$ cat config.mk
export PLATFORM = asap7
export DESIGN_NAME = data_memory_arbiter
export DESIGN_NICKNAME = d
export VERILOG_FILES = /design/src/rtl/data_memory_arbiter.sv
export SDC_FILE = /design/constraint.sdc
export NUM_CORES = 1
export LEC_CHECK = 0
export ABC_AREA = 1
export BUFFER_PORTS_ARGS = -buffer_cell BUFx2_ASAP7_75t_R
export CELL_PAD_IN_SITES_DETAIL_PLACEMENT = 0
export CELL_PAD_IN_SITES_GLOBAL_PLACEMENT = 1
export CORE_UTILIZATION = 31
export CORNER = TC
export DETAILED_ROUTE_END_ITERATION = 8
export PLACE_DENSITY = 0.77
export SLEW_MARGIN = 25
export SYNTH_ARGS = -nofsm -noshare
export SYNTH_HDL_FRONTEND = slang
export SYNTH_SLANG_ARGS = --single-unit
$ cat constraint.sdc
# times in ps, capacitances in fF
create_clock -name clk -period 660 [get_ports clk]
set_clock_uncertainty 5 [all_clocks]
set_input_delay 33 -clock clk [delete_from_list [all_inputs] [get_ports clk]]
set_output_delay 33 -clock clk [all_outputs]
set_load 10 [all_outputs]
$ cat src/rtl/data_memory_arbiter.sv
// Two-requester arbiter for the shared single-port data memory.
// One transaction in flight at a time: IDLE -> ACCESS -> HOLD -> ACK -> IDLE.
// Requester A is the CPU and requester B is the loader. Priority alternates
// round-robin. B is refused access to the memory-mapped I/O port addresses.
module data_memory_arbiter #(
  parameter int                 ADDR_W        = 10,
  parameter int                 DATA_W        = 8,
  parameter logic [ADDR_W-1:0]  IN_PORT_ADDR  = 10'h3FE,
  parameter logic [ADDR_W-1:0]  OUT_PORT_ADDR = 10'h3FF
) (
  input  logic              clk,
  input  logic              rst_n,
  input  logic              in_a_req,
  input  logic              in_b_req,
  input  logic              in_a_we,
  input  logic              in_b_we,
  input  logic [ADDR_W-1:0] in_a_addr,
  input  logic [ADDR_W-1:0] in_b_addr,
  input  logic [DATA_W-1:0] in_a_wdata,
  input  logic [DATA_W-1:0] in_b_wdata,
  output logic              out_a_ack,
  output logic              out_b_ack,
  output logic [DATA_W-1:0] out_a_rdata,
  output logic [DATA_W-1:0] out_b_rdata,
  output logic              out_b_err,
  output logic              out_busy,
  output logic [ADDR_W-1:0] out_mem_addr,
  output logic              out_mem_write_en,
  output logic              out_mem_read_en,
  output logic [DATA_W-1:0] out_mem_wdata,
  input  logic [DATA_W-1:0] in_mem_rdata
);

  typedef enum logic [1:0] {IDLE, ACCESS, HOLD, ACK} state_t;

  state_t              state_q, state_d;
  logic                prio_q, prio_d;     // 0: A preferred, 1: B preferred
  logic                win_q, win_d;       // 0: A owns the transaction, 1: B
  logic                we_q, we_d;
  logic                rej_q, rej_d;       // B targeting an I/O port address
  logic [ADDR_W-1:0]   addr_q, addr_d;
  logic [DATA_W-1:0]   wdata_q, wdata_d;
  logic                mem_we_q, mem_we_d;
  logic                mem_re_q, mem_re_d;
  logic                a_ack_q, a_ack_d;
  logic                b_ack_q, b_ack_d;
  logic                b_err_q, b_err_d;
  logic [DATA_W-1:0]   a_rdata_q, a_rdata_d;
  logic [DATA_W-1:0]   b_rdata_q, b_rdata_d;
  logic                busy_q, busy_d;

  logic                grant_b;
  logic                sel_we;
  logic [ADDR_W-1:0]   sel_addr;
  logic [DATA_W-1:0]   sel_wdata;
  logic                sel_rej;

  // Arbitration of the requests presented during IDLE.
  always_comb begin
    grant_b   = in_b_req && (!in_a_req || prio_q);
    sel_we    = grant_b ? in_b_we    : in_a_we;
    sel_addr  = grant_b ? in_b_addr  : in_a_addr;
    sel_wdata = grant_b ? in_b_wdata : in_a_wdata;
    sel_rej   = grant_b && ((in_b_addr == IN_PORT_ADDR) || (in_b_addr == OUT_PORT_ADDR));
  end

  // Next-state and next-output logic; every output is registered, so each
  // output value is computed for the state being entered.
  always_comb begin
    state_d   = state_q;
    prio_d    = prio_q;
    win_d     = win_q;
    we_d      = we_q;
    rej_d     = rej_q;
    addr_d    = addr_q;
    wdata_d   = wdata_q;
    a_rdata_d = a_rdata_q;
    b_rdata_d = b_rdata_q;
    mem_we_d  = 1'b0;
    mem_re_d  = 1'b0;
    a_ack_d   = 1'b0;
    b_ack_d   = 1'b0;
    b_err_d   = 1'b0;
    unique case (state_q)
      IDLE: begin
        if (in_a_req || in_b_req) begin
          state_d  = ACCESS;
          win_d    = grant_b;
          prio_d   = !grant_b;
          we_d     = sel_we;
          rej_d    = sel_rej;
          addr_d   = sel_addr;
          wdata_d  = sel_wdata;
          mem_we_d = sel_we && !sel_rej;
          mem_re_d = !sel_we && !sel_rej;
        end
      end
      ACCESS: begin
        // Read enable spans ACCESS and HOLD to cover the registered read.
        state_d  = HOLD;
        mem_re_d = mem_re_q;
      end
      HOLD: begin
        state_d = ACK;
        if (rej_q) begin
          b_rdata_d = '0;
        end else if (!we_q) begin
          if (win_q) b_rdata_d = in_mem_rdata;
          else       a_rdata_d = in_mem_rdata;
        end
        a_ack_d = !win_q;
        b_ack_d = win_q;
        b_err_d = rej_q;
      end
      ACK: begin
        state_d = IDLE;
        addr_d  = '0;
        wdata_d = '0;
      end
      default: state_d = IDLE;
    endcase
    busy_d = (state_d != IDLE);
  end

  // State and output registers with synchronous active-low reset.
  always_ff @(posedge clk) begin
    if (!rst_n) begin
      state_q   <= IDLE;
      prio_q    <= 1'b0;
      win_q     <= 1'b0;
      we_q      <= 1'b0;
      rej_q     <= 1'b0;
      addr_q    <= '0;
      wdata_q   <= '0;
      mem_we_q  <= 1'b0;
      mem_re_q  <= 1'b0;
      a_ack_q   <= 1'b0;
      b_ack_q   <= 1'b0;
      b_err_q   <= 1'b0;
      a_rdata_q <= '0;
      b_rdata_q <= '0;
      busy_q    <= 1'b0;
    end else begin
      state_q   <= state_d;
      prio_q    <= prio_d;
      win_q     <= win_d;
      we_q      <= we_d;
      rej_q     <= rej_d;
      addr_q    <= addr_d;
      wdata_q   <= wdata_d;
      mem_we_q  <= mem_we_d;
      mem_re_q  <= mem_re_d;
      a_ack_q   <= a_ack_d;
      b_ack_q   <= b_ack_d;
      b_err_q   <= b_err_d;
      a_rdata_q <= a_rdata_d;
      b_rdata_q <= b_rdata_d;
      busy_q    <= busy_d;
    end
  end

  assign out_a_ack        = a_ack_q;
  assign out_b_ack        = b_ack_q;
  assign out_a_rdata      = a_rdata_q;
  assign out_b_rdata      = b_rdata_q;
  assign out_b_err        = b_err_q;
  assign out_busy         = busy_q;
  assign out_mem_addr     = addr_q;
  assign out_mem_write_en = mem_we_q;
  assign out_mem_read_en  = mem_re_q;
  assign out_mem_wdata    = wdata_q;

endmodule

== Word level (Yosys, flattened, before mapping) ==
Cells that the tools add are included.

* Input port bits: 50
* Register bits: 46
* Logic and storage cells: 61
* Output and inout port bits: 40

* Equal/unequal tests: 7
* Bitwise logic cells: 3
* Reduce and logical (&&, ||, !) cells: 22
* Muxes and demuxes: 14

{| class="wikitable"
|+ Operator list
! cell !! number
|-
| $mux W8 || 5
|-
| $eq A10 B10 Y1 const B || 2
|-
| $mux W10 || 2
|-
| $pmux W10 S2 || 1
|-
| $pmux W8 S2 || 1
|-
| $pmux W2 S4 || 1
|-
| $reduce_and A2 Y1 || 3
|-
| $reduce_and A3 Y1 || 2
|-
| $reduce_bool A2 Y1 || 3
|-
| $logic_not A1 Y1 || 5
|-
| $eq A2 B2 Y1 const B || 2
|-
| $logic_and A1 B1 Y1 || 4
|-
| $reduce_and A4 Y1 || 1
|-
| $logic_or A1 B1 Y1 || 3
|-
| $not A1 Y1 || 3
|-
| $eq A2 B1 Y1 const B || 1
|-
| $logic_not A2 Y1 || 1
|-
| $mux W1 || 2
|-
| $mux W2 || 1
|-
| $ne A2 B1 Y1 const B || 1
|-
| $ne A2 B2 Y1 const B || 1
|-
| $pmux W1 S2 || 1
|}

== Logic depth before layout (Yosys ltp) ==
Gate-level depths: netlist of the first run.

* Depth after elaboration: 8
* Gate-level depth with buffers: 7
* Mapped depth without buffers: 6

== Least setup slack after synthesis of the first run ==
OpenSTA, ideal clock, no wires.

* Kind: register -> register
* Start point: register state_q[0]
* End point: register addr_q[0] (netlist: out_mem_addr[0])
* Path slack: 421.7 ps
* Stages on the path, launching flop included: 8
* Clock period less this slack: 238.3 ps
* Arrival time: 211.8 ps
* Setup time: 21.5 ps
* Data required time: 633.5 ps
* Path buffers: 1
* Cell sequence: DFFHQNx1 AND2x4 OAI21x1 INVx2 NOR2x2 BUFx6f NAND2x1 AOI21x1

* Word-level cells in the longest chain between the ends: 3
* Elaborated cells on any way between the ends: 6
* Those cells by class: eq/ne: 2; mux: 1; reduce/logical: 3

{| class="wikitable"
|+ Ends and longest elaborated chain
! what !! RTL line !! source
|-
| from (decl) || 36 || <nowiki>state_t state_q, state_d;</nowiki>
|-
| from (signal assigned) || 144 || <nowiki>state_q <= state_d;</nowiki>
|-
| $eq A2 B2 Y1 or $logic_not A2 Y1 (tied branches) || 84 || <nowiki>unique case (state_q)</nowiki>
|-
| $reduce_bool A2 Y1 (no source line) or $ne A2 B2 Y1 (tied branches) || -- ||
|-
| $reduce_and A2 Y1 (no source line) || -- ||
|-
| to (signal assigned) || 149 || <nowiki>addr_q <= addr_d;</nowiki>
|-
| to (decl) || 41 || <nowiki>logic [ADDR_W-1:0] addr_q, addr_d;</nowiki>
|}

Parallel ways exist; a longest one is shown, timed or not.
A chain may end at the register's enable or synchronous reset.

== Worst setup path in the final report of the first run ==
* Start point: register state_q[1]
* End point: register b_rdata_q[7] (netlist: out_b_rdata[7])

* Word-level cells in the longest chain between the ends: 2

{| class="wikitable"
|+ Ends and longest elaborated chain
! what !! RTL line !! source
|-
| $eq A2 B2 Y1 || 84 ||
|-
| $reduce_and A3 Y1 (no source line) || -- ||
|-
| to (signal assigned) || 157 || <nowiki>b_rdata_q <= b_rdata_d;</nowiki>
|-
| to (decl) || 49 || <nowiki>logic [DATA_W-1:0] b_rdata_q, b_rdata_d;</nowiki>
|}

No other way between the ends.

==> results of run 1 <==
==> repair_timing <==
| action | in CTS | in global routing |
|---|---|---|
| hold endpoints to repair | 1 | 0 |
| gates resized for setup | 0 | 0 |
| hold buffers | 1 | 0 |
| setup buffers | 0 | 0 |
==> kinds of logic (layout without fill, tap and decap cells) <==
kind of cell | Yosys count | after routing | synth area share (%)
buffers and inverters | 84 | 170 | 11.6
flip-flops | 46 | 46 | 37.1
AND/OR/NAND/NOR | 118 | 118 | 29.8
AO/OA/AOI/OAI | 71 | 71 | 21.5
==> registers in the layout (all words and copies together) (netlist names) <==
name and count:
out_b_rdata 8, out_mem_read_en 1, out_a_rdata 8, we_q 1
rej_q 1, out_busy 1, out_a_ack 1, out_b_ack 1
out_b_err 1, out_mem_wdata 8, out_mem_addr 10, out_mem_write_en 1
win_q 1, prio_q 1, state_q 2
==> how the worst max path moves through the flow <==
stage	depth (start not counted)	slack, ps	end	from
6_report	6	357	out_b_rdata[7]	state_q[1]
5_1_grt	6	341	out_b_rdata[6]	state_q[1]
4_1_cts	6	360	out_b_rdata[4]	state_q[1]
3_5_place_dp	6	369	out_b_rdata[4]	state_q[1]
3_3_place_gp	6	373	out_b_rdata[3]	state_q[1]
2_1_floorplan	7	422	out_mem_addr[0]	state_q[0]
==> where the power goes <==
| part | total (mW) | leakage, nW | switching, mW | internal, mW |
|---|---|---|---|---|
| Clock | 0.0613 | 1.59 | 0.0303 | 0.0309 |
| Sequential | 0.105 | 10.3 | 0.00569 | 0.0995 |
| Combinational | 0.117 | 25.0 | 0.0819 | 0.0350 |
| Total | 0.283 | 36.9 | 0.118 | 0.165 |
==> cell usage in the layout, fill, tap and decap left out <==
master,netlist,final
AND2x4,2,2
BUFx4,0,5
BUFx3,1,1
NOR2x2,1,1
AOI211x1,1,1
INVx5,0,1
BUFx24,0,1
OR3x1,26,26
INVx1,68,67
NAND3x1,2,2
INVx6,0,1
AND2x2,5,5
OR4x1,8,8
BUFx2,11,90
INVx2,3,4
AOI21x1,47,47
AO21x1,19,19
OAI21x1,3,3
NAND2x1,52,52
DFFHQNx1,46,46
NOR2x1,8,8
AND3x1,14,14
OA211x2,1,1
==> routing by layer <==
layer,up-vias,wire [um],global-route usage (%)
M1,1173,-,-
M6,0,0,0
M2,1371,313,13.2
M7,-,0,0
M3,143,351,11.0
M5,0,34,1.98
M4,36,81,2.89
==> layout make-up <==
| class | count | area, um^2 |
|---|---|---|
| fill | 616 | 67.9 |
| multi-input combinational | 189 | 18.5 |
| sequential | 46 | 13.4 |
| timing repair buffer | 91 | 6.65 |
| inverter | 71 | 3.16 |
| tap | 78 | 2.27 |
| clock buffer | 6 | 0.948 |
| clock inverter | 2 | 0.219 |
==> metrics.md, run 1 <==
| Metric | Value |
|---|---|
| Share of cells above drive strength 1 | `about 28%` |
| Fin crit period | `303 ps` |
| WL/cell | `1.61 um` |
| CP Launch Type | `flip-flop` |
| Worst slack at placement | `369 ps` |
| First DRT Iteration DRCs | `43` |
| Seq cells post-synth | `46` |
| Leak | `36.9 nW` |
| Worst-path clk slew | `29 ps` |
| CP Class | `flip-flop to flip-flop` |
| Top_reg_cell synth | `DFFHQNx1` |
| Top post-synthesis cells by count | `68 x INVx1, 52 x NAND2x1, 47 x AOI21x1, 46 x DFFHQNx1, 26 x OR3x1` |
| GR Overflow Total | `0` |
| DR vias/cell | `5.64` |
| Final non-filler cell total | `roughly 480` |
| Core ar. | `113 um^2` |
| Ys async rst share | `0%` |
| RSZ-0062 raised after global routing | `false` |
| Die H | `12.8 um` |
| Max Slew Vio Count | `0` |
| Final Wtd Congestion | `0.521` |
| FF-to-FF setup slack | `357 ps` |
| Post-synth cell types | `20` |
| Largest net degree at the start of global routing | `32` |
| Hold depth | `2` |
| Post-route cell area | `around 45 um^2` |
| CP endpoint kind | `flip-flop` |
| P&R area growth vs syn | `25.1%` |
| Dpl cells | `roughly 470` |
| YS warnings | `1` |
| Worst Hold End | `out_a_rdata[3]` |
| Mapped Area | `~36 um^2` |
| Mapped Cells | `319` |
| Initial Util | `31.9%` |
| Clk Latency, worst-skew pair | `58 ps` |
| Vias in the first global route | `approximately 2,800` |
| Share of the synthesized area in the top cell type | `between 30% and 40%` |
| Setup tns final | `0 ps` |
| Endpoints failing hold | `0` |
| Row Count | `39` |
| # clock sinks | `46` |
| Tot Pwr | `283 uW` |
| Global Route Usage Sum | `5.92%` |
| Top-count cell post-synth | `INVx1` |
| Hpwl dp | `a little over 600 um` |
| Cell chain of the critical path | `INVx1 > AND2x2 > INVx1 > NOR2x1 > AO21x1 > AOI21x1` |
| Antenna Cells | `0` |
| Clk buf depth | `2` |
| Status | `complete, no violations` |
| First-pass GRT wire length | `1270 um` |
| PortBufs | `89` |
| Fmax | `3300 MHz` |
| Syn_area_per_cell | `0.113 um^2` |
| Die Wd | `12.8 um` |
| CP dominant cell by count | `INVx1` |
| Layout net count | `~450` |
| Minimum hold slack | `roughly 3.9 ps` |
| Final worst-path setup slack | `357 ps` |
| Critical Path Fanout Max | `17` |
| Crit share post-route | `between 40% and 50%` |
| Clock buffer count from CTS | `5` |
| Critical path's slowest cell | `DFFHQNx1` |
| Crit path buf inv count | `2` |
| Largest area contributor in the netlist | `DFFHQNx1` |
| Die area | `164 um^2` |
| Final wirelength | `between 700 and 800 um` |
| Via Count | `2,723` |
| Rel. slew slack | `39.8%` |
| Slowest stage delay, CP | `about 67 ps` |
| Sequential area share after synthesis | `37.1%` |
| Syn Nets | `between 300 and 400` |
| CP delay by family, top | `simple AND/OR/NAND/NOR gates` |
| Drt first pass iters | `4` |
| CP required | `698 ps` |
| Top cells by area, synth | `DFFHQNx1 37%, AOI21x1 15%, NAND2x1 13%, INVx1 8.2%, OR3x1 6.3%` |
| Worst slew pin tran | `192 ps` |
| Hold_sp | `rst_n` |
| RR Endpoint | `out_b_rdata[7]` |
| Final setup violation count | `0` |
| Post-route ant nets | `0` |
| IO Pins | `90` |
| Clock root cell | `BUFx4` |
| Placed Area | `roughly 44 um^2` |
| DRC Markers | `0` |
| Maximum vdd ir drop | `0.00191 V` |
| R2R Path Start | `state_q[1]` |
| CTS tree | `done` |
| Max cap viols | `0` |
| Worst-case reg-to-reg path depth | `6` |
| Final Util | `40.0%` |
| Worst path arrival time | `341 ps` |
| H-tree Lvls | `2` |
| Hold Path Class | `input port to flip-flop` |
| Pwr/cell area | `~6300 nW/um^2` |
Power figures use the tool's default switching activity.
==> run 2: changes to the inputs <==
--- a/config.mk
+++ b/config.mk
@@ -12,7 +12,7 @@
 export CORE_UTILIZATION = 31
 export CORNER = TC
 export DETAILED_ROUTE_END_ITERATION = 8
-export PLACE_DENSITY = 0.77
+export PLACE_DENSITY = 0.79
 export SLEW_MARGIN = 25
 export SYNTH_ARGS = -nofsm -noshare
 export SYNTH_HDL_FRONTEND = slang
==> constraint.sdc (replaced) <==
# times in ps, capacitances in fF
create_clock -name clk -period 260 [get_ports clk]
set_clock_uncertainty 5 [all_clocks]
set_input_delay 13 -clock clk [delete_from_list [all_inputs] [get_ports clk]]
set_output_delay 13 -clock clk [all_outputs]
set_load 10 [all_outputs]
==> run 2 against run 1 <==
  * Sequential share of layout area shrank 2.0 points
  * Critical path depth grew 1
  * Fmax up 22%
  * Register-to-register slack got worse by 350 ps
  * Routed wire length increased by 3.0%
  * Global-route usage rose by 0.18 points
==> metrics.md, run 2 (synthesis gave the netlist of run 1 again) <==
| Metric | Value |
|---|---|
| Status | `complete, no violations` |
| FF-to-FF setup slack | `12 ps` |
| Fin crit period | `248 ps` |
| Cell chain of the critical path | `AND2x4 > OAI21x1 > BUFx2 > INVx2 > NOR2x2 > NAND2x1 > AOI21x1` |
| Die H | `12.8 um` |
| Worst-case reg-to-reg path depth | `7` |
| Final Wtd Congestion | `approximately 0.53` |
| Antenna Cells | `0` |
| Largest register FFs | `10` |
| CP Class | `flip-flop to flip-flop` |
| First-pass GRT wire length | `1300 um` |
| RR Endpoint | `out_mem_addr[7]` |
| Most common cell after layout, fill and taps aside | `BUFx2` |
| Max Slew Vio Count | `0` |
| P&R area growth vs syn | `34.2%` |
| Minimum hold slack | `0.830 ps` |
| Hpwl dp | `between 600 and 700 um` |
| Row Count | `39` |
| Final non-filler cell total | `528` |
| Maximum vdd ir drop | `roughly 0.0047 V` |
| Leak | `40.4 nW` |
| Number of setup buffers added after CTS | `0` |
| Drt first pass iters | `3` |
| Hold depth | `4` |
| Worst path arrival time | `between 200 and 300 ps` |
| H-tree Lvls | `2` |
| Layout net count | `499` |
| Rel. slew slack | `68.9%` |
| PortBufs | `89` |
| Hold_sp | `in_b_wdata[6]` |
| CP delay by family, top | `simple AND/OR/NAND/NOR gates` |
| Worst Hold End | `out_mem_wdata[6]` |
| Clock root cell | `BUFx4` |
| Crit share post-route | `a little over nine tenths` |
| CP required | `299 ps` |
| Worst-path clk slew | `26 ps` |
| Fmax | `4030 MHz` |
| Global Route Usage Sum | `6.10%` |
| WL/cell | `1.52 um` |
| IO Pins | `90` |
| R2R Path Start | `state_q[0]` |
| Via Count | `2,914` |
| Worst slew pin tran | `99.7 ps` |
| Max cap viols | `0` |
| Post-route ant nets | `0` |
| RSZ-0062 raised after global routing | `false` |
| Dpl cells | `481` |
| Final setup violation count | `0` |
| GR Overflow Total | `0` |
| Core ar. | `around 110 um^2` |
| CP endpoint kind | `flip-flop` |
| Setup tns final | `0 ps` |
| Largest net degree at the start of global routing | `24` |
| Placed Area | `approximately 45 um^2` |
| Share of cells above drive strength 1 | `34.9%` |
| Clk Latency, worst-skew pair | `57 ps` |
| Initial Util | `a little under a third` |
| Critical Path Fanout Max | `17` |
| Slowest stage delay, CP | `slightly below 70 ps` |
| Vias in the first global route | `2,918` |
| Pwr/cell area | `14,700 nW/um^2` |
| Post-route cell area | `roughly 49 um^2` |
| # clock sinks | `46` |
| CTS tree | `done` |
| Clock buffer count from CTS | `5` |
| Endpoints failing hold | `0` |
| Critical path's slowest cell | `DFFHQNx1` |
| Die Wd | `12.8 um` |
| Hold Path Class | `input port to flip-flop` |
| Die area | `164 um^2` |
| Most frequent cells in the layout | `129 x BUFx2, 67 x INVx1, 52 x NAND2x1` |
| First DRT Iteration DRCs | `42` |
| DR vias/cell | `approximately 5.5` |
| Final wirelength | `802 um` |
| CP Launch Type | `flip-flop` |
| Crit path buf inv count | `2` |
| Clk buf depth | `2` |
| DRC Markers | `0` |
-- run 2: report_power, final --
group,switching (mW),internal (mW)
sequential,0.0120,0.253
clock,0.0656,0.0618
combinational,0.215,0.105
-- run 2: layout make-up --
type,count,area (um^2)
sequential,46,13.4
multi-input combinational,189,18.5
clock buffer,8,0.904
timing repair buffer,136,10.2
tap,78,2.27
fill,619,64.6
inverter,71,3.16
-- run 2: worst max-delay path by stage --
stage          startpoint          endpoint  slack, ps  cells after the start
4_1_cts        state_q[0]   out_mem_addr[7]          9                      7
3_3_place_gp   state_q[0]  out_mem_wdata[1]         29                      6
2_1_floorplan  state_q[0]   out_mem_addr[0]         22                      7
3_5_place_dp   state_q[0]  out_mem_wdata[3]         25                      6
6_report       state_q[0]   out_mem_addr[7]         12                      7
5_1_grt        state_q[0]  out_mem_wdata[7]          2                      7
-- run 2: tightest hold or removal path, stage by stage --
cell	delay, ps
BUFx2	13
OR3x1	15
NAND2x1	9
AOI21x1	11
-- run 2: routing by layer --
metal  wire, um  track usage, %
M7            0               0
M6            0               0
M5           27            1.68
M4           75            2.87
M3          394            12.8
M2          305            12.4
-- run 2: what timing repair did --
action	CTS	global route
hold endpoints to repair	42	2
hold buffers	37	2
setup endpoints to repair	0	0
gates resized for setup	0	0
-- run 2: per-stage QoR --
step	total power, mW	setup WS [ps]	util, %
2_1_floorplan	0.524	21.7	-
3_3_place_gp	0.581	28.6	39.6
3_5_place_dp	0.583	24.8	39.6
4_1_cts	0.717	9.22	42.7
5_1_grt	0.736	2.27	42.9
6_report	0.712	12.0	42.9
==> run 3: changes to the inputs <==
--- a/config.mk
+++ b/config.mk
@@ -12,7 +12,8 @@
 export CORE_UTILIZATION = 31
 export CORNER = TC
 export DETAILED_ROUTE_END_ITERATION = 8
-export PLACE_DENSITY = 0.79
+export GPL_ROUTABILITY_DRIVEN = 0
+export PLACE_DENSITY = 0.77
 export SLEW_MARGIN = 25
 export SYNTH_ARGS = -nofsm -noshare
 export SYNTH_HDL_FRONTEND = slang
==> constraint.sdc (replaced) <==
# times in ps, capacitances in fF
create_clock -name clk -period 278 [get_ports clk]
set_clock_uncertainty 5 [all_clocks]
set_input_delay 13.9 -clock clk [delete_from_list [all_inputs] [get_ports clk]]
set_output_delay 13.9 -clock clk [all_outputs]
set_load 10 [all_outputs]
==> run 3 against run 2 <==
  * Fmax down 3.1%
  * Register-to-register slack better by 10 ps
  * Power shrank 7.5%
  * Worst setup slack improved by 10 ps
  * Cell area down 1.4%
  * Combinational power is 7.8% lower
  * Sequential share of layout area grew 0.40 points
  * Sequential power shrank 6%
  * Critical path type unchanged
  * Largest power group unchanged
==> metrics.md, run 3 (synthesis gave the netlist of run 1 again) <==
| Metric | Value |
|---|---|
| IO Pins | `90` |
| Area occupied by registers | `approximately 13 um^2` |
| WL/cell | `1.54 um` |
| Hpwl dp | `just over 600 um` |
| Worst-path clk slew | `26 ps` |
| Rel. slew slack | `63.1%` |
| Minimum hold slack | `0.391 ps` |
| Die H | `12.8 um` |
| CP required | `about 320 ps` |
| Pwr/cell area | `13,800 nW/um^2` |
| First DRT Iteration DRCs | `24` |
| Slowest stage delay, CP | `68 ps` |
| Placed Area | `44.5 um^2` |
| Final non-filler cell total | `521` |
| Status | `complete, no violations` |
| # clock sinks | `between 40 and 50` |
| Die area | `164 um^2` |
| Critical Path Fanout Max | `17` |
| CP endpoint kind | `flip-flop` |
| Clock root cell | `BUFx4` |
| Hold Path Class | `input port to flip-flop` |
| P&R area growth vs syn | `32.3%` |
| Most frequent cells in the layout | `123 x BUFx2, 67 x INVx1, 52 x NAND2x1` |
| Crit share post-route | `~92%` |
| Largest net degree at the start of global routing | `27` |
| Final worst-path setup slack | `roughly 22 ps` |
| Worst path arrival time | `295 ps` |
| CP Class | `flip-flop to flip-flop` |
| First-pass GRT wire length | `1310 um` |
| Fin crit period | `256 ps` |
| # resized after CTS | `0` |
| Fmax | `3910 MHz` |
| Clk Latency, worst-skew pair | `~58 ps` |
| Hold depth | `4` |
| Largest register FFs | `10` |
| Row Count | `39` |
| Dpl cells | `about 480` |
| H-tree Lvls | `2` |
| Leak | `between 30 and 40 nW` |
| Final Util | `between 40% and 50%` |
| GR Overflow Total | `0` |
| Most common cell after layout, fill and taps aside | `BUFx2` |
| Max cap viols | `0` |
| Clk buf depth | `2` |
| CP delay by family, top | `simple AND/OR/NAND/NOR gates` |
| Cell chain of the critical path | `AND2x4 > OAI21x1 > BUFx2 > INVx2 > NOR2x2 > NAND2x1 > AOI21x1` |
| Final wirelength | `803 um` |
| Core ar. | `113 um^2` |
| PortBufs | `89` |
| Share of cells above drive strength 1 | `between 30% and 40%` |
| Critical path's slowest cell | `DFFHQNx1` |
| Setup tns final | `0 ps` |
| Initial Util | `31.9%` |
| RSZ-0062 raised after global routing | `false` |
| Clock buffer count from CTS | `5` |
| Tot Pwr | `around 660 uW` |
| Die Wd | `12.8 um` |
| Final setup violation count | `0` |
| Endpoints failing hold | `0` |
| Worst slew pin tran | `around 120 ps` |
| Via Count | `2,921` |
| Post-route cell area | `47.8 um^2` |
| Max Slew Vio Count | `0` |
| Multi-input logic area | `18.5 um^2` |
| Global Route Usage Sum | `6.09%` |
| Worst slack at placement | `around 34 ps` |
| DR vias/cell | `about 5.6` |
| Post-route ant nets | `0` |
| WP depth | `7` |
| DRC Markers | `0` |
| Layout net count | `492` |
| Drt first pass iters | `4` |
| CTS tree | `done` |
| Fillers | `590` |
| CP Launch Type | `flip-flop` |
| Antenna Cells | `0` |
| Crit path buf inv count | `2` |
| Maximum vdd ir drop | `0.00525 V` |
| Worst-case reg-to-reg path depth | `7` |
| Vias in the first global route | `2,960` |
[run 3: final cells by class]
class / count / share of cell area [%]
clock buffer: 8 / 1.80
inverter: 71 / 6.62
multi-input combinational: 189 / 38.8
sequential: 46 / 28.1
tap: 78 / 4.76
timing repair buffer: 129 / 20.0
[run 3: final timing paths]
kind	start	to	slack (ps)
hold reg to reg	win_q	out_a_ack	60
setup / recovery	state_q[0]	out_mem_addr[7]	22
setup reg to reg	state_q[0]	out_mem_addr[7]	22
hold / removal	in_b_addr[1]	rej_q	0.4
[run 3: power breakdown]
part / leakage, nW / switching, mW / internal (mW)
sequential: 10.3 / 0.0112 / 0.236
clock: 1.01 / 0.0638 / 0.0524
combinational: 28.1 / 0.201 / 0.0938
total: 39.4 / 0.276 / 0.383
[run 3: worst min-delay path: stages]
cell	delay, ps
BUFx2	15
AND3x1	19
NAND2x1	19
AOI21x1	11
[run 3: layer usage]
layer  global-route usage, %  wire (um)  vias up
M4                      3.42         97       39
M1                         -          -     1249
M2                      12.9        306     1470
M3                      11.9        370      163
M6                         0          0        0
M7                         0          0        -
M5                      1.66         28        0
[run 3: what timing repair did]
item / in CTS / in global routing
endpoints found under the hold margin: 41 / 0
setup buffers: 0 / 0
hold buffers: 34 / 0
